## src/rtl/axis_s2mm_framer.sv

```systemverilog
// Pairs real/imag AXI-Stream beats into fixed-length frames for a pair of DMA S2MM channels.
// Optional macro FRAMER_DROP_CNT_EN adds a saturating drop_count output.
module axis_s2mm_framer #(
  parameter int unsigned SDATA_WIDTH = 128,
  parameter int unsigned FRAME_BEATS = 256,
  parameter int unsigned FIFO_DEPTH  = 16
) (
  input  logic                     clock,
  input  logic                     resetn,
  input  logic                     enable,
  input  logic                     s_axis_real_tvalid,
  output logic                     s_axis_real_tready,
  input  logic [SDATA_WIDTH-1:0]   s_axis_real_tdata,
  input  logic                     s_axis_imag_tvalid,
  output logic                     s_axis_imag_tready,
  input  logic [SDATA_WIDTH-1:0]   s_axis_imag_tdata,
  output logic [SDATA_WIDTH-1:0]   m_axis_real_s2mm_tdata,
  output logic [SDATA_WIDTH/8-1:0] m_axis_real_s2mm_tkeep,
  output logic                     m_axis_real_s2mm_tlast,
  output logic                     m_axis_real_s2mm_tvalid,
  input  logic                     m_axis_real_s2mm_tready,
  output logic [SDATA_WIDTH-1:0]   m_axis_imag_s2mm_tdata,
  output logic [SDATA_WIDTH/8-1:0] m_axis_imag_s2mm_tkeep,
  output logic                     m_axis_imag_s2mm_tlast,
  output logic                     m_axis_imag_s2mm_tvalid,
  input  logic                     m_axis_imag_s2mm_tready,
  output logic [31:0]              frame_count,
  output logic                     overflow,
  output logic                     pair_error
`ifdef FRAMER_DROP_CNT_EN
  ,
  output logic [15:0]              drop_count
`endif
);

  localparam int unsigned KW = SDATA_WIDTH / 8;
  localparam int unsigned AW = $clog2(FIFO_DEPTH);
  localparam int unsigned CW = $clog2(FRAME_BEATS);
  localparam int unsigned EW = 2 * SDATA_WIDTH + 1;

  localparam logic [1:0] ST_IDLE  = 2'd0;
  localparam logic [1:0] ST_RUN   = 2'd1;
  localparam logic [1:0] ST_DRAIN = 2'd2;

  logic [1:0]             state;
  logic [1:0]             state_nxt;
  logic                   ready_en;
  logic [EW-1:0]          mem [FIFO_DEPTH];
  logic [AW-1:0]          wr_ptr;
  logic [AW-1:0]          rd_ptr;
  logic [AW:0]            mem_cnt;
  logic [AW:0]            occ;
  logic [CW-1:0]          beat_cnt;
  logic [CW-1:0]          beat_cnt_nxt;
  logic                   out_valid;
  logic                   out_last;
  logic [SDATA_WIDTH-1:0] out_real;
  logic [SDATA_WIDTH-1:0] out_imag;

  logic m_pop;
  logic s_ready;
  logic both_valid;
  logic capture;
  logic push;
  logic drop;
  logic load;
  logic beat_last;

  // Occupancy counts the output register too, so the whole pipe holds FIFO_DEPTH pairs.
  always_comb begin
    m_pop      = out_valid & m_axis_real_s2mm_tready & m_axis_imag_s2mm_tready;
    occ        = mem_cnt + (AW+1)'(out_valid);
    s_ready    = ready_en & ((state == ST_IDLE) | (occ != (AW+1)'(FIFO_DEPTH)) | m_pop);
    both_valid = s_axis_real_tvalid & s_axis_imag_tvalid;
    capture    = (state != ST_IDLE);
    push       = both_valid & s_ready & capture;
    drop       = both_valid & ~s_ready & capture;
    load       = (mem_cnt != '0) & (~out_valid | m_pop);
    beat_last  = (beat_cnt == CW'(FRAME_BEATS - 1));
    beat_cnt_nxt = beat_cnt;
    if (push) begin
      beat_cnt_nxt = beat_last ? '0 : beat_cnt + CW'(1);
    end
  end

  assign s_axis_real_tready = s_ready;
  assign s_axis_imag_tready = s_ready;

  // Leaving RUN on a frame boundary needs no drain.
  always_comb begin
    state_nxt = state;
    case (state)
      ST_IDLE:  if (enable) state_nxt = ST_RUN;
      ST_RUN:   if (!enable) state_nxt = (beat_cnt_nxt == '0) ? ST_IDLE : ST_DRAIN;
      ST_DRAIN: if (push && beat_last) state_nxt = ST_IDLE;
      default:  state_nxt = ST_IDLE;
    endcase
  end

  always_ff @(posedge clock) begin
    if (!resetn) begin
      state <= ST_IDLE;
    end else begin
      state <= state_nxt;
    end
  end

  always_ff @(posedge clock) begin
    if (push) begin
      mem[wr_ptr] <= {beat_last, s_axis_imag_tdata, s_axis_real_tdata};
    end
  end

  always_ff @(posedge clock) begin
    if (!resetn) begin
      ready_en    <= 1'b0;
      wr_ptr      <= '0;
      rd_ptr      <= '0;
      mem_cnt     <= '0;
      beat_cnt    <= '0;
      out_valid   <= 1'b0;
      out_last    <= 1'b0;
      out_real    <= '0;
      out_imag    <= '0;
      frame_count <= '0;
      overflow    <= 1'b0;
      pair_error  <= 1'b0;
    end else begin
      ready_en <= 1'b1;
      beat_cnt <= beat_cnt_nxt;
      mem_cnt  <= mem_cnt + (AW+1)'(push) - (AW+1)'(load);
      if (push) begin
        wr_ptr <= wr_ptr + AW'(1);
      end
      if (load) begin
        rd_ptr    <= rd_ptr + AW'(1);
        out_valid <= 1'b1;
        out_last  <= mem[rd_ptr][EW-1];
        out_imag  <= mem[rd_ptr][2*SDATA_WIDTH-1:SDATA_WIDTH];
        out_real  <= mem[rd_ptr][SDATA_WIDTH-1:0];
      end else if (m_pop) begin
        out_valid <= 1'b0;
        out_last  <= 1'b0;
      end
      if (m_pop && out_last) begin
        frame_count <= frame_count + 32'd1;
      end
      if (drop) begin
        overflow <= 1'b1;
      end
      if (s_axis_real_tvalid ^ s_axis_imag_tvalid) begin
        pair_error <= 1'b1;
      end
    end
  end

`ifdef FRAMER_DROP_CNT_EN
  always_ff @(posedge clock) begin
    if (!resetn) begin
      drop_count <= '0;
    end else if (drop && (drop_count != 16'hFFFF)) begin
      drop_count <= drop_count + 16'd1;
    end
  end
`endif

  assign m_axis_real_s2mm_tdata  = out_real;
  assign m_axis_imag_s2mm_tdata  = out_imag;
  assign m_axis_real_s2mm_tlast  = out_last;
  assign m_axis_imag_s2mm_tlast  = out_last;
  assign m_axis_real_s2mm_tvalid = out_valid;
  assign m_axis_imag_s2mm_tvalid = out_valid;
  assign m_axis_real_s2mm_tkeep  = {KW{out_valid}};
  assign m_axis_imag_s2mm_tkeep  = {KW{out_valid}};

endmodule

```

## config.mk

```make
export PLATFORM = ihp-sg13g2
export DESIGN_NAME = axis_s2mm_framer
export DESIGN_NICKNAME = d
export VERILOG_FILES = /design/src/rtl/axis_s2mm_framer.sv
export SDC_FILE = /design/constraint.sdc
export NUM_CORES = 2
export LEC_CHECK = 0
export BUFFER_PORTS_ARGS = -buffer_cell sg13g2_buf_2
export CORE_UTILIZATION = 58
export DETAILED_ROUTE_END_ITERATION = 10
export GPL_ROUTABILITY_DRIVEN = 0
export GPL_TIMING_DRIVEN = 0
export PLACE_DENSITY = 0.86
export SLEW_MARGIN = 20
export SYNTH_ARGS = -nofsm -noshare
export SYNTH_HDL_FRONTEND = slang
export SYNTH_MEMORY_MAX_BITS = 65536
export SYNTH_SLANG_ARGS = --single-unit
```

## constraint.sdc

```tcl
create_clock -name clock -period 2.2 [get_ports clock]
set_input_delay 0.44 -clock clock [delete_from_list [all_inputs] [get_ports clock]]
set_output_delay 0.44 -clock clock [all_outputs]
set_load 0.02 [all_outputs]
```

Yosys cells after proc, flatten, opt, wreduce, memory -nomap -nowiden
Memory sizes are Yosys's and may differ from the RTL's. A register that Yosys moved wholly into a read port is not among the register bits.
Index checks and enable logic that the tools add are counted.
W data, S select, Z words.
{"block": "word_totals", "reg_bits": 316, "latch_bits": 0, "ram_bits": 4112, "romBits": 0, "wordCells": 66, "memories": 1}
{"name": "mem", "depth": 16, "word_bits": 257, "rd": 1, "rd_ports_with_merged_regs": 1, "wr": 1, "line": "48", "source": "logic [EW-1:0] mem [FIFO_DEPTH];"}
{"block": "op_classes", "addsub": 7, "mul": 0, "div_mod_pow": 0, "n_lt_le_gt_ge": 0, "eq_ne": 7, "shifts": 0, "muxes": 15, "bitwise_logic": 15, "n_reduce_logical": 8}
{"op": "$add A32 B1 Y32 const B", "n": 1}
{"op": "$mux W8", "n": 2}
{"op": "$add A5 B1 Y5", "n": 2}
{"op": "$and A1 B1 Y1", "n": 9}
{"op": "$add A4 B1 Y4 const B", "n": 2}
{"op": "$add A8 B1 Y8 const B", "n": 1}
{"op": "$eq A8 B8 Y1 const B", "n": 1}
{"op": "$logic_not A8 Y1", "n": 1}
{"op": "$mux W2", "n": 4}
{"op": "$mux W4", "n": 2}
{"op": "$mux W1", "n": 6}
{"op": "$ne A2 B2 Y1 const B", "n": 3}
{"op": "$pmux W2 S3", "n": 1}
{"op": "$ne A5 B5 Y1 const B", "n": 1}
{"op": "$reduce_bool A5 Y1", "n": 1}
{"op": "$sub A5 B1 Y5", "n": 1}
{"op": "$reduce_bool A2 Y1", "n": 2}
{"op": "$or A1 B1 Y1", "n": 3}
{"op": "$reduce_and A3 Y1", "n": 1}
{"op": "$eq A2 B1 Y1 const B", "n": 1}
{"op": "$eq A2 B2 Y1 const B", "n": 1}
{"op": "$logic_and A1 B1 Y1", "n": 2}
{"op": "$logic_not A2 Y1", "n": 1}
{"op": "$not A1 Y1", "n": 2}
{"op": "$xor A1 B1 Y1", "n": 1}

Depth between registers and ports, before layout
{"block": "logic_depth", "ltp_word": 12, "depth_mapped": 13}

Worst setup path before layout
OpenSTA, ideal clock, no wires.
{"block": "synth_timing", "path_kind": "register to register", "start": "register out_valid (netlist: m_axis_imag_s2mm_tvalid)", "end": "memory mem[8][100] (netlist name)", "arrival_time_ns": 1.849, "t_required_ns": 2.078, "path_slack_ns": 0.229, "path_stages_with_launch": 14, "synth_period_minus_slack_ns": 1.971, "cell_sequence": "dfrbpq_1 -> buf_8 -> and3_2 -> buf_2 -> or2_1 -> a21o_1 -> buf_4 -> nand2_2 -> buf_16 -> nor4_2 -> buf_8 -> buf_16 -> buf_16 -> mux2_1"}
{"block": "synth_via", "elab_chain_len": 9}
{"element": "from (decl)", "line": "55", "source": "logic out_valid;"}
{"element": "from (signal assigned)", "line": "121", "source": "out_valid <= 1'b0;"}
{"element": "from (signal assigned)", "line": "137", "source": "out_valid <= 1'b1;"}
{"element": "from (signal assigned)", "line": "142", "source": "out_valid <= 1'b0;"}
{"element": "$add A5 B1 Y5", "line": "72", "source": "occ = mem_cnt + (AW+1)'(out_valid);"}
{"element": "$ne A5 B5 Y1", "line": "73", "source": "s_ready = ready_en & ((state == ST_IDLE) | (occ != (AW+1)'(FIFO_DEPTH)) | m_pop);"}
{"element": "$or A1 B1 Y1", "line": "73"}
{"element": "$or A1 B1 Y1 *", "line": "73"}
{"element": "$and A1 B1 Y1 *", "line": "73"}
{"element": "$and A1 B1 Y1 * (2 in a row)", "line": "76", "source": "push = both_valid & s_ready & capture;"}
{"element": "$mux W1 *", "line": "109", "source": "if (push) begin"}
{"element": "$mux W1 (implied by the code) *", "line": "110", "source": "mem[wr_ptr] <= {beat_last, s_axis_imag_tdata, s_axis_real_tdata};"}
{"element": "to (decl)", "line": "48"}
Mark *: on every way between the ends. The rest lies on a longest branch, timed or not.

Worst setup path in the final report
{"block": "layout_timing", "start": "register mem_cnt[2]", "end": "memory mem[10][39] (netlist name)"}
{"block": "layout_via", "elab_chain_len": 9}
{"element": "from (decl)", "line": "51", "source": "logic [AW:0] mem_cnt;"}
{"element": "from (signal assigned)", "line": "131", "source": "mem_cnt <= mem_cnt + (AW+1)'(push) - (AW+1)'(load);"}
{"element": "$add A5 B1 Y5", "line": "72"}
{"element": "$ne A5 B5 Y1", "line": "73"}
{"element": "$or A1 B1 Y1 (2 in a row)", "line": "73"}
{"element": "$and A1 B1 Y1", "line": "73"}
{"element": "$and A1 B1 Y1 (2 in a row)", "line": "76"}
{"element": "$mux W1", "line": "109"}
{"element": "$mux W1 (implied by the code)", "line": "110"}
No other way between the ends.

==> qor.csv <==
stage,metric,value,unit
run_status,status,"finished, violations left",
run_status,failing checks,"max-fanout violations, negative setup slack",
cts,CTS Buf Count,752,
cts,CTS tree,built,
synthesis,most area-hungry cell type in the Yosys netlist,dfrbpq_1,
die,boundary pin count,591,
global_route,Global Route Metal3 Usage,24.2,%
cts,clk slew on worst S/H paths,20,ps
hold_path,Hold Path Depth,2,
route,DR WL/cell,44.0,µm
final_layout,final core utilization,71.5,%
pwr,total power,0.220,W
die,die width,839,µm
synthesis,Synth top area share,58.0,%
cts,CTS max path bufs,5,
timing,max-fanout violation count,7,
synthesis,register bit total from synthesis,4432,
critical_path,critical path's slowest cell,buf_1,
global_route,GR peak layer,Metal2,
global_route,first-pass GRT wire length,1210,mm
cts,total clock sinks,4432,
timing,worst-margin pin slew,871,ps
route,drt pass-1 iters,5,
die,DIE HEIGHT,839,µm
die,row count,212,
global_route,largest net degree at the start of global routing,17,
critical_path,R2R Setup Slk,-7,ps
critical_path,CP Data Required Time,2630,ps
critical_path,critical-path cell list,"buf_8, nor4_2, nand3b_1, a21o_1, buf_4, buf_8, buf_2, nand4_1, buf_8, buf_16, buf_16, buf_1, mux2_1",
die,num tapcells,0,
synthesis,most common cell in the synthesized netlist,dfrbpq_1,
timing,Hold WS,203,ps
place,DP HPWL,635,mm
final_layout,fraction of layout cells with a size suffix above 1,11.9,%
timing,final setup fails,4,
synthesis,Synth cell types,38,
synthesis,sequential cell area fraction in the yosys report,58.0,%
cts,CTS root buf,buf_16,
route,WL final,864,mm
hold_path,WHS Endpoint,mem[6][171],
timing,Final Cycle Share,100,%
critical_path,FF-to-FF End,mem[10][39],
timing,skew final,30.2,ps
global_route,Metal2 usage in global routing,37.1,%
route,DRC,0,
cts,H-tree depth,7,
critical_path,reg-to-reg startpoint,mem_cnt[2],
global_route,Metal4 Track Usage GR,1.01,%
synthesis,Mapped Avg Cell Area,29.5,µm²
die,Core Region,644000,µm²
pwr,pwr/cell area,478,nW/µm²
route,initial DRC count,8984,
place,Place WS,-1100,ps
critical_path,kind of cell adding the most delay to the critical path,buffers and inverters,
synthesis,dominant synthesized flop cell,dfrbpq_1,
synthesis,YS warnings,1,
synthesis,Post-synth top cells,"4,432 x dfrbpq_1, 4,106 x mux2_1, 1,028 x mux4_1, 845 x buf_1, 520 x a21oi_1",
hold_path,Min-Delay Path Class,in2reg,
final_layout,area grow syn2layout,22.9,%
critical_path,Crit path buffers/inverters,8,
die,Initial Util,58.2,%
place,port buffer count,334,
synthesis,Syn Std Cell Area,375000,µm²
global_route,initial antenna violation count,66,
critical_path,reg2reg path depth,13,
pwr,Peak VDD IR,0.0186,V
critical_path,worst-path maximum fanout,8,
timing,Slew Limit Fails,0,
timing,fin crit period,2210,ps
global_route,GR Util All Layers,15.3,%
synthesis,synth top area cells,"dfrbpq_1 58%, mux2_1 20%, mux4_1 10%, buf_16 5.0%, buf_1 1.6%",
die,die area,703000,µm²
timing,RSZ-0062 raised after global routing,yes,
global_route,gr ovfl total,0,
flow_run,MaxCap Viol Count,0,
timing,min setup slack post-route,-6.57,ps
hold_path,hold path start,s_axis_imag_tdata[43],
critical_path,CP dominant cell by count,buf_8,
cts,clock latency on the worst-skew pair,570,ps
critical_path,crit end category,flip-flop,
critical_path,CP Launch Type,flip-flop,
route,Final ANT Viol Nets,0,
timing,Final Hold Viols,0,
pwr,Static Leak,15700,nW
critical_path,critical path class,reg2reg,
route,Avg Vias per Cell,6.51,
final_layout,# fillers,23407,
final_layout,final net count,19820,
synthesis,Mapped Cells,12687,
timing,Fmax,453,MHz
global_route,number of global-route vias before repair,132243,
route,DR vias,127722,
critical_path,Worst path max stage delay,330,ps
critical_path,critical path arrival,2630,ps
timing,Relative slew margins,65.3,%
-- flip-flops by register name, summed over array words and instances, names as in the netlist, named ones only --
register                 flops
ready_en                     1
pair_error                   1
mem                       4112
m_axis_imag_s2mm_tlast       1
state                        2
m_axis_real_s2mm_tdata     128
rd_ptr                       4
overflow                     1
wr_ptr                       4
mem_cnt                      5
m_axis_imag_s2mm_tdata     128
beat_cnt                     8
m_axis_imag_s2mm_tvalid      1
frame_count                 32
-- how the worst max path moves through the flow --
stage,from,endpoint,slack (ps),cells after the start
after floorplan,m_axis_imag_s2mm_tvalid,mem[8][100],230,13
after global placement,flip-flop,m_axis_imag_s2mm_tlast,-630,8
after detailed placement,m_axis_imag_s2mm_tvalid,mem[8][226],-1100,18
after CTS,flip-flop,m_axis_real_s2mm_tdata[38],-40,11
after global routing,m_axis_imag_s2mm_tvalid,s_axis_real_tready,-70,9
final,mem_cnt[2],mem[10][39],-7,13
-- cell type report --
cell class / instances / area, µm² / area share (%)
multi-input combinational: 6695 / 129000 / 28.0
sequential: 4432 / 217000 / 47.2
timing repair buffer: 1688 / 17000 / 3.70
clock buffer: 796 / 36100 / 7.84
tie: 4432 / 32200 / 6.99
antenna: 17 / 92.5 / 0.0201
clock inverter: 1 / 7.26 / 0.00158
buffer: 1541 / 28900 / 6.29
inverter: 15 / 83.5 / 0.0181
-- metal layers --
metal	share of wire, %	wire length [µm]
Metal3	43	374000
Metal2	52	445000
Metal5	0.17	1450
Metal4	5.1	43700
-- through the flow --
stage	cell area, µm²	setup TNS (ps)	instances
global route	460000	-350	19607
detailed placement	418000	-1726560	18530
global placement	410000	-164450	17452
finish	460000	-15.0	19617
CTS	460000	-352	19595
floorplan	407000	0	17118
-- report_power, final --
group	internal [W]	switching [W]	total (W)
Clock	0.0526	0.0258	0.0784
Sequential	0.113	0.00139	0.115
Combinational	0.0117	0.0153	0.0270
-- placed cells by master (no fill, tap or decap), types with 122 or more instances in the layout --
cell,count
a21oi_1,510
buf_16,1213
tiehi,4432
dfrbpq_1,4430
buf_1,1473
a22oi_1,517
buf_2,849
buf_8,122
mux4_1,1028
dlygate4sd3_1,246
mux2_1,4106
buf_4,122
nor2_1,313
-- repair_timing --
action / CTS / global route
setup buffers: 25 / 6
hold buffers: 246 / 0
gates resized for setup: 481 / 189
pin swaps: 15 / 11
setup endpoints to repair: 4284 / 1625
endpoints found under the hold margin: 1368 / 0
-- cells by family (layout without fill, tap and decap cells) --
family,after synthesis,in the layout,synth area share (%)
AO/OA/AOI/OAI,1058,1058,2.81
XOR/XNOR,47,47,0.182
buffers and inverters,1559,4041,7.68
flip-flops,4432,4432,58.0
multiplexers,5134,5134,30.3
other,1,4449,0.00194
AND/OR/NAND/NOR,456,456,0.999
Power figures use the tool's default switching activity.
